<file path="config.mk">
export PLATFORM = asap7
export DESIGN_NAME = ps2_kbd_port_flat
export DESIGN_NICKNAME = d
export VERILOG_FILES = /design/src/rtl/ps2_kbd_port_if.sv /design/src/rtl/ps2_kbd_port.sv /design/src/flat_wrapper.sv
export SDC_FILE = /design/constraint.sdc
export NUM_CORES = 1
export LEC_CHECK = 0
export ABC_AREA = 1
export BUFFER_PORTS_ARGS = -buffer_cell BUFx2_ASAP7_75t_R
export CAP_MARGIN = 25
export CORE_MARGIN = 1
export CORE_UTILIZATION = 42
export CORNER = BC
export CTS_CLUSTER_SIZE = 8
export DETAILED_ROUTE_END_ITERATION = 10
export GPL_TIMING_DRIVEN = 0
export PLACE_DENSITY = 0.62
export RECOVER_POWER = 100
export REMOVE_ABC_BUFFERS = 1
export SETUP_SLACK_MARGIN = 20.0
export SLEW_MARGIN = 30
export SYNTH_ARGS = -nofsm -noshare
export SYNTH_HDL_FRONTEND = slang
export SYNTH_SLANG_ARGS = --single-unit
</file>
<file path="constraint.sdc">
# times in ps, capacitances in fF
create_clock -name clk -period 430 [get_ports clk]
set_clock_uncertainty 5 [all_clocks]
set_input_delay 64.5 -clock clk [delete_from_list [all_inputs] [get_ports clk]]
set_output_delay 64.5 -clock clk [all_outputs]
set_load 3 [all_outputs]
</file>
<file path="src/rtl/ps2_kbd_port_if.sv">
// PS/2 keyboard port signals: raw PS/2 lines and pop strobe in, key record and sticky flags out.
// master = bus/keyboard side, slave = ps2_kbd_port.
interface ps2_kbd_port_if;
    logic       ps2_clk;
    logic       ps2_data;
    logic       ps2kb_rd;
    logic [9:0] ps2kb_key;
    logic       fifo_overflow;
    logic       frame_err;

    modport master (
        output ps2_clk, ps2_data, ps2kb_rd,
        input  ps2kb_key, fifo_overflow, frame_err
    );

    modport slave (
        input  ps2_clk, ps2_data, ps2kb_rd,
        output ps2kb_key, fifo_overflow, frame_err
    );
endinterface

</file>
<file path="src/rtl/ps2_kbd_port.sv">
// PS/2 keyboard receiver: deserialises frames, folds F0/E0 prefixes into {brk, code} records, queues them.
// Record visible 2 cycles after the synced STOP edge; a push into a full FIFO with no pop is dropped (sticky overflow).
module ps2_kbd_port #(
    parameter int FIFO_DEPTH  = 8,
    parameter int SYNC_STAGES = 2,
    parameter int TIMEOUT     = 20000
) (
    input  logic           clk,
    input  logic           rst,
    ps2_kbd_port_if.slave  bus
);
    localparam int AW = $clog2(FIFO_DEPTH);
    localparam int TW = $clog2(TIMEOUT + 1);
    localparam logic [TW-1:0] TMO_MAX = TW'(TIMEOUT);

    typedef struct packed {
        logic       brk;
        logic [7:0] code;
    } rec_t;

    typedef enum logic [1:0] {IDLE, DATA, PARITY, STOP} state_t;

    logic [SYNC_STAGES-1:0] clk_sync;
    logic [SYNC_STAGES-1:0] dat_sync;
    logic                   clk_prev;
    logic                   clk_s;
    logic                   dat_s;
    logic                   fall;

    state_t        state;
    logic [2:0]    bit_cnt;
    logic [7:0]    shreg;
    logic          par;
    logic [TW-1:0] tmo;
    logic          byte_vld;
    logic          frame_err;

    logic          brk_pend;
    logic          rec_vld;
    rec_t          mem [FIFO_DEPTH];
    logic [AW:0]   wr_ptr;
    logic [AW:0]   rd_ptr;
    logic          empty;
    logic          full;
    logic          push;
    logic          pop;
    logic          overflow;
    rec_t          head;

    // Reset to 1s so a reset never manufactures a falling edge on an idle bus.
    always_ff @(posedge clk) begin
        if (rst) begin
            clk_sync <= '1;
            dat_sync <= '1;
            clk_prev <= 1'b1;
        end else begin
            clk_sync <= {clk_sync[SYNC_STAGES-2:0], bus.ps2_clk};
            dat_sync <= {dat_sync[SYNC_STAGES-2:0], bus.ps2_data};
            clk_prev <= clk_s;
        end
    end

    assign clk_s = clk_sync[SYNC_STAGES-1];
    assign dat_s = dat_sync[SYNC_STAGES-1];
    assign fall  = clk_prev & ~clk_s;

    always_ff @(posedge clk) begin
        if (rst) begin
            state     <= IDLE;
            bit_cnt   <= '0;
            shreg     <= '0;
            par       <= 1'b0;
            tmo       <= '0;
            byte_vld  <= 1'b0;
            frame_err <= 1'b0;
        end else begin
            byte_vld <= 1'b0;
            if (fall)
                tmo <= '0;
            else if (tmo != TMO_MAX)
                tmo <= tmo + TW'(1);

            if (fall) begin
                case (state)
                    IDLE: begin
                        if (!dat_s) begin
                            state   <= DATA;
                            bit_cnt <= '0;
                        end else begin
                            frame_err <= 1'b1;
                        end
                    end
                    DATA: begin
                        shreg   <= {dat_s, shreg[7:1]};
                        bit_cnt <= bit_cnt + 3'd1;
                        if (bit_cnt == 3'd7)
                            state <= PARITY;
                    end
                    PARITY: begin
                        par   <= dat_s;
                        state <= STOP;
                    end
                    default: begin
                        state <= IDLE;
                        if (dat_s && (^shreg ^ par))
                            byte_vld <= 1'b1;
                        else
                            frame_err <= 1'b1;
                    end
                endcase
            end else if (state != IDLE && tmo == TMO_MAX) begin
                state     <= IDLE;
                frame_err <= 1'b1;
            end
        end
    end

    // shreg holds the accepted byte in the cycle after STOP; the next frame is many cycles away.
    assign rec_vld = byte_vld && (shreg != 8'hF0) && (shreg != 8'hE0);
    assign empty   = (wr_ptr == rd_ptr);
    assign full    = (wr_ptr[AW] != rd_ptr[AW]) && (wr_ptr[AW-1:0] == rd_ptr[AW-1:0]);
    assign pop     = bus.ps2kb_rd && !empty;
    assign push    = rec_vld && (!full || pop);

    always_ff @(posedge clk) begin
        if (rst) begin
            brk_pend <= 1'b0;
            wr_ptr   <= '0;
            rd_ptr   <= '0;
            overflow <= 1'b0;
        end else begin
            if (byte_vld) begin
                if (shreg == 8'hF0)
                    brk_pend <= 1'b1;
                else if (shreg != 8'hE0)
                    brk_pend <= 1'b0;
            end
            if (push)
                wr_ptr <= wr_ptr + (AW+1)'(1);
            if (pop)
                rd_ptr <= rd_ptr + (AW+1)'(1);
            if (rec_vld && full && !pop)
                overflow <= 1'b1;
        end
    end

    always_ff @(posedge clk) begin
        if (push)
            mem[wr_ptr[AW-1:0]] <= '{brk: brk_pend, code: shreg};
    end

    assign head              = mem[rd_ptr[AW-1:0]];
    assign bus.ps2kb_key     = empty ? 10'h000 : {1'b1, head};
    assign bus.fifo_overflow = overflow;
    assign bus.frame_err     = frame_err;
endmodule
</file>
<file path="src/flat_wrapper.sv">
// flat-port wrapper written by rule: the top's interface ports become plain ports
module ps2_kbd_port_flat 
#(
    parameter int FIFO_DEPTH  = 8,
    parameter int SYNC_STAGES = 2,
    parameter int TIMEOUT     = 20000
)
  (clk, rst, bus_ps2_clk, bus_ps2_data, bus_ps2kb_rd, bus_ps2kb_key, bus_fifo_overflow, bus_frame_err);
  ps2_kbd_port_if bus_i ();
  input  logic clk;
  input  logic rst;
  input wire logic [$bits(bus_i.ps2_clk)-1:0] bus_ps2_clk;
  input wire logic [$bits(bus_i.ps2_data)-1:0] bus_ps2_data;
  input wire logic [$bits(bus_i.ps2kb_rd)-1:0] bus_ps2kb_rd;
  output wire logic [$bits(bus_i.ps2kb_key)-1:0] bus_ps2kb_key;
  output wire logic [$bits(bus_i.fifo_overflow)-1:0] bus_fifo_overflow;
  output wire logic [$bits(bus_i.frame_err)-1:0] bus_frame_err;
  assign bus_i.ps2_clk = bus_ps2_clk;
  assign bus_i.ps2_data = bus_ps2_data;
  assign bus_i.ps2kb_rd = bus_ps2kb_rd;
  assign bus_ps2kb_key = bus_i.ps2kb_key;
  assign bus_fifo_overflow = bus_i.fifo_overflow;
  assign bus_frame_err = bus_i.frame_err;
  ps2_kbd_port #(.FIFO_DEPTH(FIFO_DEPTH), .SYNC_STAGES(SYNC_STAGES), .TIMEOUT(TIMEOUT)) u_core (.clk(clk), .rst(rst), .bus(bus_i));
endmodule
</file>
==> out/qor.yml, run 1 <==
route:
  post-route-drc-count: 0
  finalWirelength_mm: 1.56
  postRouteAntennaNets: 0
  top_layer_used: "M5"
  wl_m4_um: 97
  m3_length_um: 776
  wl_per_cell_um: 1.85
  drtIter0Drc: 78
  dr.pass1.iters: 2
  routed_via_density: 6.84
  num_vias: 5767
  drt-m2-wl_um: 660
timing:
  final.setup.worst_slack_ps: 30.7
  tightest_slew_ps: 267
  fmax_mhz: 2500
  setup_viol: 0
  hold_viol_final: 0
  whs_ps: 11.7
  period_minus_slack_ps: 399
  slew_headroom: 0.166
  grt_setup_unrepaired: "no"
  drv_slew: 0
  period_share: 0.929
power_and_ir_drop:
  pwr-share-comb: 0.024
  internal-power_uw: 760
  pwr-share-clk: 0.522
  powerDensity_nw_per_um2: 9890
  p_seq_frac: 0.453
  vdd_drop_max_v: 0.00274
  leakage_uw: 0.0618
  switchingPower_uw: 193
  switching_share: 0.203
floorplan:
  dieArea_um2: 279
  ios: 17
  die_w_um: 16.7
  initial_core_util: 0.426
  placeableCoreArea_um2: 213
  die_h_um: 16.7
  row_count: 54
critical_path:
  r2r_slack_ps: 33
  cp.required_ps: 361
  reg2reg_depth: 8
  reg2reg_to: "u_core.mem[5][3]"
  crit_path_start_kind: "flop"
  path_max_fanout: 37
  cp_data_arrival_time_ps: 330
  rr_startpoint: "u_core.shreg[1]"
  path_class: "flop to output pin"
  endpoint_kind: "output pin"
global_routing:
  grt.total_usage: 0.0702
  grt_pass1_wl_mm: 2.55
  grt_max_degree: 41
  grt_overflow: 0
  grt_pass1_vias: 5385
finish:
  layout-drive-gt1-share: 0.165
  syn_to_final_growth_pct: 6.25
  most-common-layout-cells: "OAI21x1, DFFHQNx1, INVx1"
  postLayoutCellArea_um2: 96.5
  diodes: 0
  layout.nets: 728
  layout_commonest_cell: "OAI21x1"
  stdcell_count: 843
yosys:
  synth_area_um2: 90.8
  yosysWarnings: 1
  postSynthCellCount: 729
  ys_ff_latch: 121
  synth_area_per_cell_um2: 0.125
  seq_area_frac_synth: 0.389
  ys_types: 31
clock_tree:
  clk_path_buf_depth: 2
  clkLatencyLatePin_ps: 63
  cts-root-buf: "BUFx4"
  cts_buffers: 17
  path_clk_slew_ps: 10
  clock-sinks: 121
  tritoncts: "built"
  h-tree-depth: 4
placement:
  dp.cells: 812
  dp_slack_ps: -4.21
  placed_cell_area_um2: 91.5
  place_hpwl_mm: 1.06
  io_buffers: 16
  gp_congestion: 0.537
outcome:
  status: "finished, final reports clean"
run:
  cap_violations: 0
min_path:
  hold_class: "primary input to flop"
  hold_start: "bus_ps2_data"
  holdPathStages: 2
  min_to: "u_core.dat_sync[0]"
-- cell families (layout without fill, tap and decap cells) --
| family | after synthesis | count (layout) | synth area share |
|---|---|---|---|
| flip-flops | 121 | 121 | 0.389 |
| AO/OA/AOI/OAI | 291 | 291 | 0.337 |
| AND/OR/NAND/NOR | 142 | 142 | 0.153 |
| XOR/XNOR | 13 | 13 | 0.0234 |
| buffers and inverters | 162 | 168 | 0.0986 |
-- final cells by class --
| type | instances | area [µm²] |
|---|---|---|
| fill | 1084 | 117 |
| sequential | 121 | 35.3 |
| clock buffer | 27 | 5.00 |
| tap | 108 | 3.15 |
| inverter | 121 | 5.35 |
| timing repair buffer | 16 | 1.17 |
| multi-input combinational | 446 | 46.2 |
| clock inverter | 4 | 0.292 |
-- cell usage after synthesis --
master | instances | area share
INVx2 | 1 | 0.00064
INVx4 | 1 | 0.00096
BUFx6f | 6 | 0.0096
NAND3x1 | 5 | 0.0088
OR4x1 | 5 | 0.0056
BUFx2 | 27 | 0.022
NOR3x1 | 1 | 0.0018
XOR2x2 | 7 | 0.012
AND2x2 | 16 | 0.015
NOR3x2 | 1 | 0.0032
OA21x2 | 32 | 0.036
AO21x1 | 102 | 0.098
AND5x1 | 2 | 0.0026
NOR2x1 | 32 | 0.031
DFFHQNx1 | 121 | 0.39
OA211x2 | 3 | 0.0039
OAI21x1 | 135 | 0.17
OR2x2 | 4 | 0.0039
AND4x1 | 2 | 0.0022
NAND2x2 | 10 | 0.016
AOI21x1 | 18 | 0.023
BUFx3 | 6 | 0.0058
OR3x1 | 1 | 0.00096
INVx1 | 119 | 0.057
NAND2x1 | 38 | 0.037
NOR2x2 | 1 | 0.0016
XNOR2x2 | 3 | 0.0053
AND3x1 | 24 | 0.023
XNOR2x1 | 3 | 0.0058
AOI211x1 | 1 | 0.0019
BUFx4f | 2 | 0.0026
-- power by group through the flow --
stage               Combinational [µW]  Sequential, µW  Clock, µW
floorplan                         19.2             445          0
global placement                  23.2             445          0
detailed placement                23.4             445          0
CTS                               23.5             433        501
global route                      24.5             432        517
finish                            23.3             432        498
-- flip-flops by register name, indices dropped and copies added, names as in the netlist, 3 cells and up, named ones only --
name and flops:
u_core.bit_cnt 3, u_core.tmo 15, u_core.rd_ptr 4, u_core.shreg 8, u_core.mem 72, u_core.wr_ptr 4
-- worst max-delay path: stages (launching register included) --
cell and delay, ps:
DFFHQNx2 88, INVx2 67, AO21x1 33, AO21x1 16, AO21x1 18, AOI21x1 10
BUFx2 21
-- worst max path at each step --
| stage | depth (start not counted) | startpoint | end | slack (ps) |
|---|---|---|---|---|
| after floorplan | 5 | flop | bus_ps2kb_key[0] | 84 |
| after global placement | 6 | flop | bus_ps2kb_key[2] | -3 |
| after detailed placement | 6 | flop | bus_ps2kb_key[3] | -4 |
| after CTS | 6 | flop | bus_ps2kb_key[3] | 38 |
| after global routing | 8 | u_core.shreg[0] | u_core.mem[5][2] | 17 |
| final | 6 | flop | bus_ps2kb_key[3] | 31 |
-- stage by stage --
stage | util | power, µW | setup TNS (ps)
finish | 0.452 | 954 | 0
global route | 0.452 | 974 | 0
CTS | 0.454 | 957 | 0
detailed placement | 0.429 | 468 | -26.2
global placement | 0.429 | 468 | -10.8
floorplan | - | 464 | 0
-- routing by layer --
metal / up-vias / GRT usage
M5: 0 / 0.0181
M7: - / 0
M1: 2364 / -
M2: 3173 / 0.161
M6: 0 / 0
M3: 203 / 0.140
M4: 27 / 0.0225
-- repair_timing --
action	CTS	global route
hold buffers	0	0
endpoints found under the setup margin	9	0
setup buffers	0	0
resized for setup	2	0
No activity file was read; power rests on OpenSTA's default activity.
==> inputs of run 2 (changes only) <==
--- a/config.mk
+++ b/config.mk
@@ -14,10 +14,8 @@
 export CTS_CLUSTER_SIZE = 8
 export DETAILED_ROUTE_END_ITERATION = 10
 export GPL_TIMING_DRIVEN = 0
-export PLACE_DENSITY = 0.62
 export RECOVER_POWER = 100
 export REMOVE_ABC_BUFFERS = 1
-export SETUP_SLACK_MARGIN = 20.0
 export SLEW_MARGIN = 30
 export SYNTH_ARGS = -nofsm -noshare
 export SYNTH_HDL_FRONTEND = slang
==> run 2 against run 1 <==
  * Via count fell by 1.7%
  * Wire length increased by 3.0%
  * Highest routed layer unchanged
  * Core utilization increased by 0.44 points
  * Clock power up 19%
  * Design area increased by 0.97%
  * Final cell count up 0.12%
  * Non-clock buffer count did not move
  * Die area unchanged
  * Fmax shrank 0.58%
  * First-iteration DRC count up 79%
==> out/qor.yml, run 2 (synthesis results as in run 1) <==
min_path:
  holdPathStages: 2
  hold_class: "primary input to flop"
  min_to: "u_core.dat_sync[0]"
  hold_start: "bus_ps2_data"
clock_tree:
  cts_buffers: 17
  cts_hold_buf: 0
  path_clk_slew_ps: 12
  clkLatencyLatePin_ps: 64
  tritoncts: "built"
  cts-root-buf: "BUFx4"
  clk_path_buf_depth: 2
  h-tree-depth: 4
  clock-sinks: 121
timing:
  setup_viol: 0
  grt_setup_unrepaired: "no"
  fmax_mhz: 2490
  whs_ps: 9.45
  drv_slew: 0
  hold_viol_final: 0
  tns_ps: 0
  slew_headroom: 0.206
  tightest_slew_ps: 254
  final.setup.worst_slack_ps: 28.4
  period_minus_slack_ps: 402
  period_share: 0.934
global_routing:
  grt_max_degree: 41
  grt_pass1_vias: 5590
  grt_pass1_wl_mm: 2.64
  grt_overflow: 0
  grt.total_usage: 0.0731
outcome:
  status: "finished, final reports clean"
route:
  dr.pass1.iters: 4
  wl_per_cell_um: 1.91
  drtIter0Drc: 140
  postRouteAntennaNets: 0
  num_vias: 5668
  finalWirelength_mm: 1.61
  post-route-drc-count: 0
  routed_via_density: 6.72
placement:
  io_buffers: 16
  placed_cell_area_um2: 91.5
  dp_slack_ps: -3.63
  gp_congestion: 0.551
  place_hpwl_mm: 1.09
critical_path:
  rr_startpoint: "u_core.shreg[1]"
  max_stage_delay_ps: 88
  path_class: "flop to output pin"
  reg2reg_depth: 8
  r2r_slack_ps: 44
  crit_family: "flip-flops"
  reg2reg_to: "u_core.mem[5][3]"
  cp_slowest_cell: "DFFHQNx2"
  cp_data_arrival_time_ps: 332
  path_max_fanout: 37
  cp.required_ps: 361
  crit_path_start_kind: "flop"
  critPathMostFrequentCell: "AO21x1"
  crit_chain: "INVx2 > AO21x1 > AO21x1 > AO21x1 > AOI21x1 > BUFx2"
  crit_buf_inv: 2
  endpoint_kind: "output pin"
finish:
  seqCellArea_um2: 35.3
  multi_input_comb_area_um2: 46.0
  layout-drive-gt1-share: 0.160
  n_fill_cell: 1058
  layout_commonest_cell: "OAI21x1"
  postLayoutCellArea_um2: 97.4
  most-common-layout-cells: "OAI21x1, DFFHQNx1, INVx1"
  syn_to_final_growth_pct: 7.27
  largest_register_ffs: 72
  fin_util: 0.456
  layout.nets: 728
  diodes: 0
floorplan:
  die_w_um: 16.7
  die_h_um: 16.7
  row_count: 54
  initial_core_util: 0.426
  placeableCoreArea_um2: 213
  dieArea_um2: 279
  ios: 17
power_and_ir_drop:
  leakage_uw: 0.0628
  vdd_drop_max_v: 0.00327
  powerDensity_nw_per_um2: 10800
run:
  cap_violations: 0
[run 2: changes by cell type in the layout (fill, tap and decap cells not counted)]
cell     change
BUFx4f       -3
BUFx12       +5
NAND2x2      -4
BUFx2        -2
INVx5        +2
NAND2x1      +4
INVx3        -2
BUFx24       +1
[run 2: what timing repair did]
item | in CTS | in global routing
resized for setup | 2 | 0
endpoints found under the hold margin | 0 | 0
setup buffers | 0 | 0
endpoints found under the setup margin | 9 | 0
[run 2: stage by stage]
stage                     instances  total power [µW]
after CTS                       844              1050
after global placement          812               468
after floorplan                 688               464
after global routing            844              1070
final                           844              1050
after detailed placement        812               468
[run 2: worst max-delay path by stage]
stage | slack, ps | cells past startpoint | endpoint | start
3_5_place_dp | -4 | 6 | bus_ps2kb_key[1] | flop
2_1_floorplan | 84 | 5 | bus_ps2kb_key[0] | flop
5_1_grt | 15 | 6 | bus_ps2kb_key[1] | flop
3_3_place_gp | -4 | 6 | bus_ps2kb_key[1] | flop
6_report | 28 | 6 | bus_ps2kb_key[2] | flop
4_1_cts | 36 | 6 | bus_ps2kb_key[1] | flop
[run 2: worst register-to-register path: cells and delay by family, from the launching register on]
| family | cells | stage delay (ps) |
|---|---|---|
| AND/OR/NAND/NOR | 5 | 220 |
| buffers and inverters | 1 | 51 |
| AO/OA/AOI/OAI | 2 | 33 |
| flip-flops | 1 | 74 |
[run 2: final cells by class]
type	instances	share of cell area
timing repair buffer	16	0.0120
multi-input combinational	446	0.472
inverter	121	0.0549
clock inverter	4	0.00359
tap	108	0.0323
clock buffer	28	0.0627
sequential	121	0.362
[run 2: metal layers]
layer,wire (µm),GRT usage,up-vias
M7,0,0,-
M6,0,0,0
M5,20,0.0152,0
M4,86,0.0223,22
M3,845,0.157,175
M2,658,0.158,3106
M1,-,-,2365
[run 2: report_power, final]
| group | leakage (µW) | internal [µW] | total [µW] | switching, µW |
|---|---|---|---|---|
| sequential | 0.0196 | 429 | 432 | 2.97 |
| combinational | 0.0371 | 11.2 | 23.4 | 12.2 |
| clock | 0.00615 | 407 | 595 | 188 |
==> inputs of run 3 (changes only) <==
--- a/config.mk
+++ b/config.mk
@@ -14,8 +14,10 @@
 export CTS_CLUSTER_SIZE = 8
 export DETAILED_ROUTE_END_ITERATION = 10
 export GPL_TIMING_DRIVEN = 0
+export PLACE_DENSITY = 0.59
 export RECOVER_POWER = 100
 export REMOVE_ABC_BUFFERS = 1
+export SETUP_SLACK_MARGIN = 50.0
 export SLEW_MARGIN = 30
 export SYNTH_ARGS = -nofsm -noshare
 export SYNTH_HDL_FRONTEND = slang
==> run 3 against run 2 <==
  * Via count up 4.8%
  * Sequential power about the same
  * Non-clock buffer count unchanged
  * Design area up 0.60%
  * Critical path depth unchanged
  * Count of clock-buffer cells in the layout decreased by 5
  * Clock power grew 4.2%
  * Wire length up 6.1%
==> out/qor.yml, run 3 (synthesis results as in run 1) <==
timing:
  period_share: 0.908
  tightest_slew_ps: 180
  period_minus_slack_ps: 391
  grt_setup_unrepaired: "no"
  setup_viol: 0
  drv_slew: 0
  hold_viol_final: 0
  fmax_mhz: 2560
  tns_ps: 0
  slew_headroom: 0.437
global_routing:
  grt_pass1_vias: 5416
  grt_max_degree: 41
  grt.total_usage: 0.0742
  grt_pass1_wl_mm: 2.66
  grt_overflow: 0
clock_tree:
  clk_path_buf_depth: 2
  clock-sinks: 121
  path_clk_slew_ps: 13
  h-tree-depth: 4
  cts_buffers: 17
  clkLatencyLatePin_ps: 63
  tritoncts: "built"
  cts_setup_buffers: 0
  cts-root-buf: "BUFx4"
critical_path:
  cp.required_ps: 361
  cp_slowest_cell: "DFFHQNx3"
  crit_chain: "INVx2 > AO21x1 > AO21x1 > AO21x1 > AOI21x1 > BUFx2"
  critPathMostFrequentCell: "AO21x1"
  r2r_slack_ps: 46
  max_stage_delay_ps: 80
  endpoint_kind: "output pin"
  crit_path_start_kind: "flop"
  path_class: "flop to output pin"
  path_max_fanout: 37
  cp_data_arrival_time_ps: 321
finish:
  stdcell_count: 845
  largest_register_ffs: 72
  diodes: 0
  layout.nets: 729
  layout-drive-gt1-share: 0.167
  layout_commonest_cell: "OAI21x1"
  most-common-layout-cells: "OAI21x1, DFFHQNx1, INVx1"
  n_fill_cell: 1052
  syn_to_final_growth_pct: 7.92
  postLayoutCellArea_um2: 98.0
floorplan:
  die_h_um: 16.7
  initial_core_util: 0.426
  row_count: 54
  placeableCoreArea_um2: 213
  dieArea_um2: 279
  ios: 17
  die_w_um: 16.7
route:
  routed_via_density: 7.03
  post-route-drc-count: 0
  dr.pass1.iters: 4
  postRouteAntennaNets: 0
  finalWirelength_mm: 1.71
  wl_per_cell_um: 2.02
  drtIter0Drc: 138
  num_vias: 5941
power_and_ir_drop:
  leakage_uw: 0.0636
  powerDensity_nw_per_um2: 11000
  p_total_uw: 1070
  vdd_drop_max_v: 0.00355
placement:
  io_buffers: 16
  dp.cells: 812
  placed_cell_area_um2: 91.5
  place_hpwl_mm: 1.13
  gp_congestion: 0.565
run:
  cap_violations: 0
min_path:
  hold_class: "primary input to flop"
outcome:
  status: "finished, final reports clean"
run 3: cell count changes in the layout (fill, tap and decap cells not counted), sizes merged:
cell,delta
BUF,-5
INV,+5
NAND2,+1
run 3: path summary, 6_finish.rpt:
check,from,to,cells after the start
setup / recovery,flop,bus_ps2kb_key[4],6
hold reg to reg,u_core.dat_sync[0],u_core.dat_sync[1],1
setup reg to reg,u_core.shreg[0],u_core.mem[3][3],8
hold / removal,bus_ps2_data,u_core.dat_sync[0],2
run 3: where the power goes:
| part | switching [µW] | internal, µW | total [µW] |
|---|---|---|---|
| logic | 12.3 | 11.2 | 23.5 |
| clock network | 203 | 417 | 620 |
| registers | 3.00 | 429 | 432 |
| total | 218 | 857 | 1070 |
run 3: critical path, delay by kind of cell (launching register included):
family | cells | cell delay [ps]
AO/OA/AOI/OAI | 4 | 76
buffers and inverters | 2 | 84
flip-flops | 1 | 80
run 3: metrics by stage:
stage / setup slack (ps) / hold WS (ps) / util
global route: 31.7 / 7.99 / 0.459
detailed placement: -7.29 / 25.9 / 0.429
CTS: 51.4 / 10.3 / 0.461
global placement: -0.956 / 25.9 / 0.429
floorplan: 83.8 / 25.4 / -
finish: 39.5 / 10.3 / 0.459
run 3: metal layers:
metal | share of wire | vias up | wire, µm | track usage
M7 | 0 | - | 0 | 0
M6 | 0 | 0 | 0 | 0
M5 | 0.011 | 0 | 18 | 0.0133
M4 | 0.057 | 22 | 97 | 0.0222
M3 | 0.50 | 240 | 862 | 0.152
M2 | 0.43 | 3309 | 729 | 0.173
M1 | - | 2370 | - | -
run 3: layout make-up:
class | count | area [µm²] | area share
Clock inverter | 9 | 0.729 | 0.00744
Sequential cell | 121 | 35.3 | 0.360
Tap cell | 108 | 3.15 | 0.0321
Clock buffer | 23 | 5.99 | 0.0612
Timing Repair Buffer | 16 | 1.17 | 0.0119
Multi-Input combinational cell | 447 | 46.3 | 0.472
Inverter | 121 | 5.34 | 0.0545
run 3: timing repair:
item / CTS / global route
hold buffers: 0 / 0
cloned: 0 / 1
gates resized for setup: 4 / 1
pin swaps: 0 / 1
endpoints found under the setup margin: 9 / 45
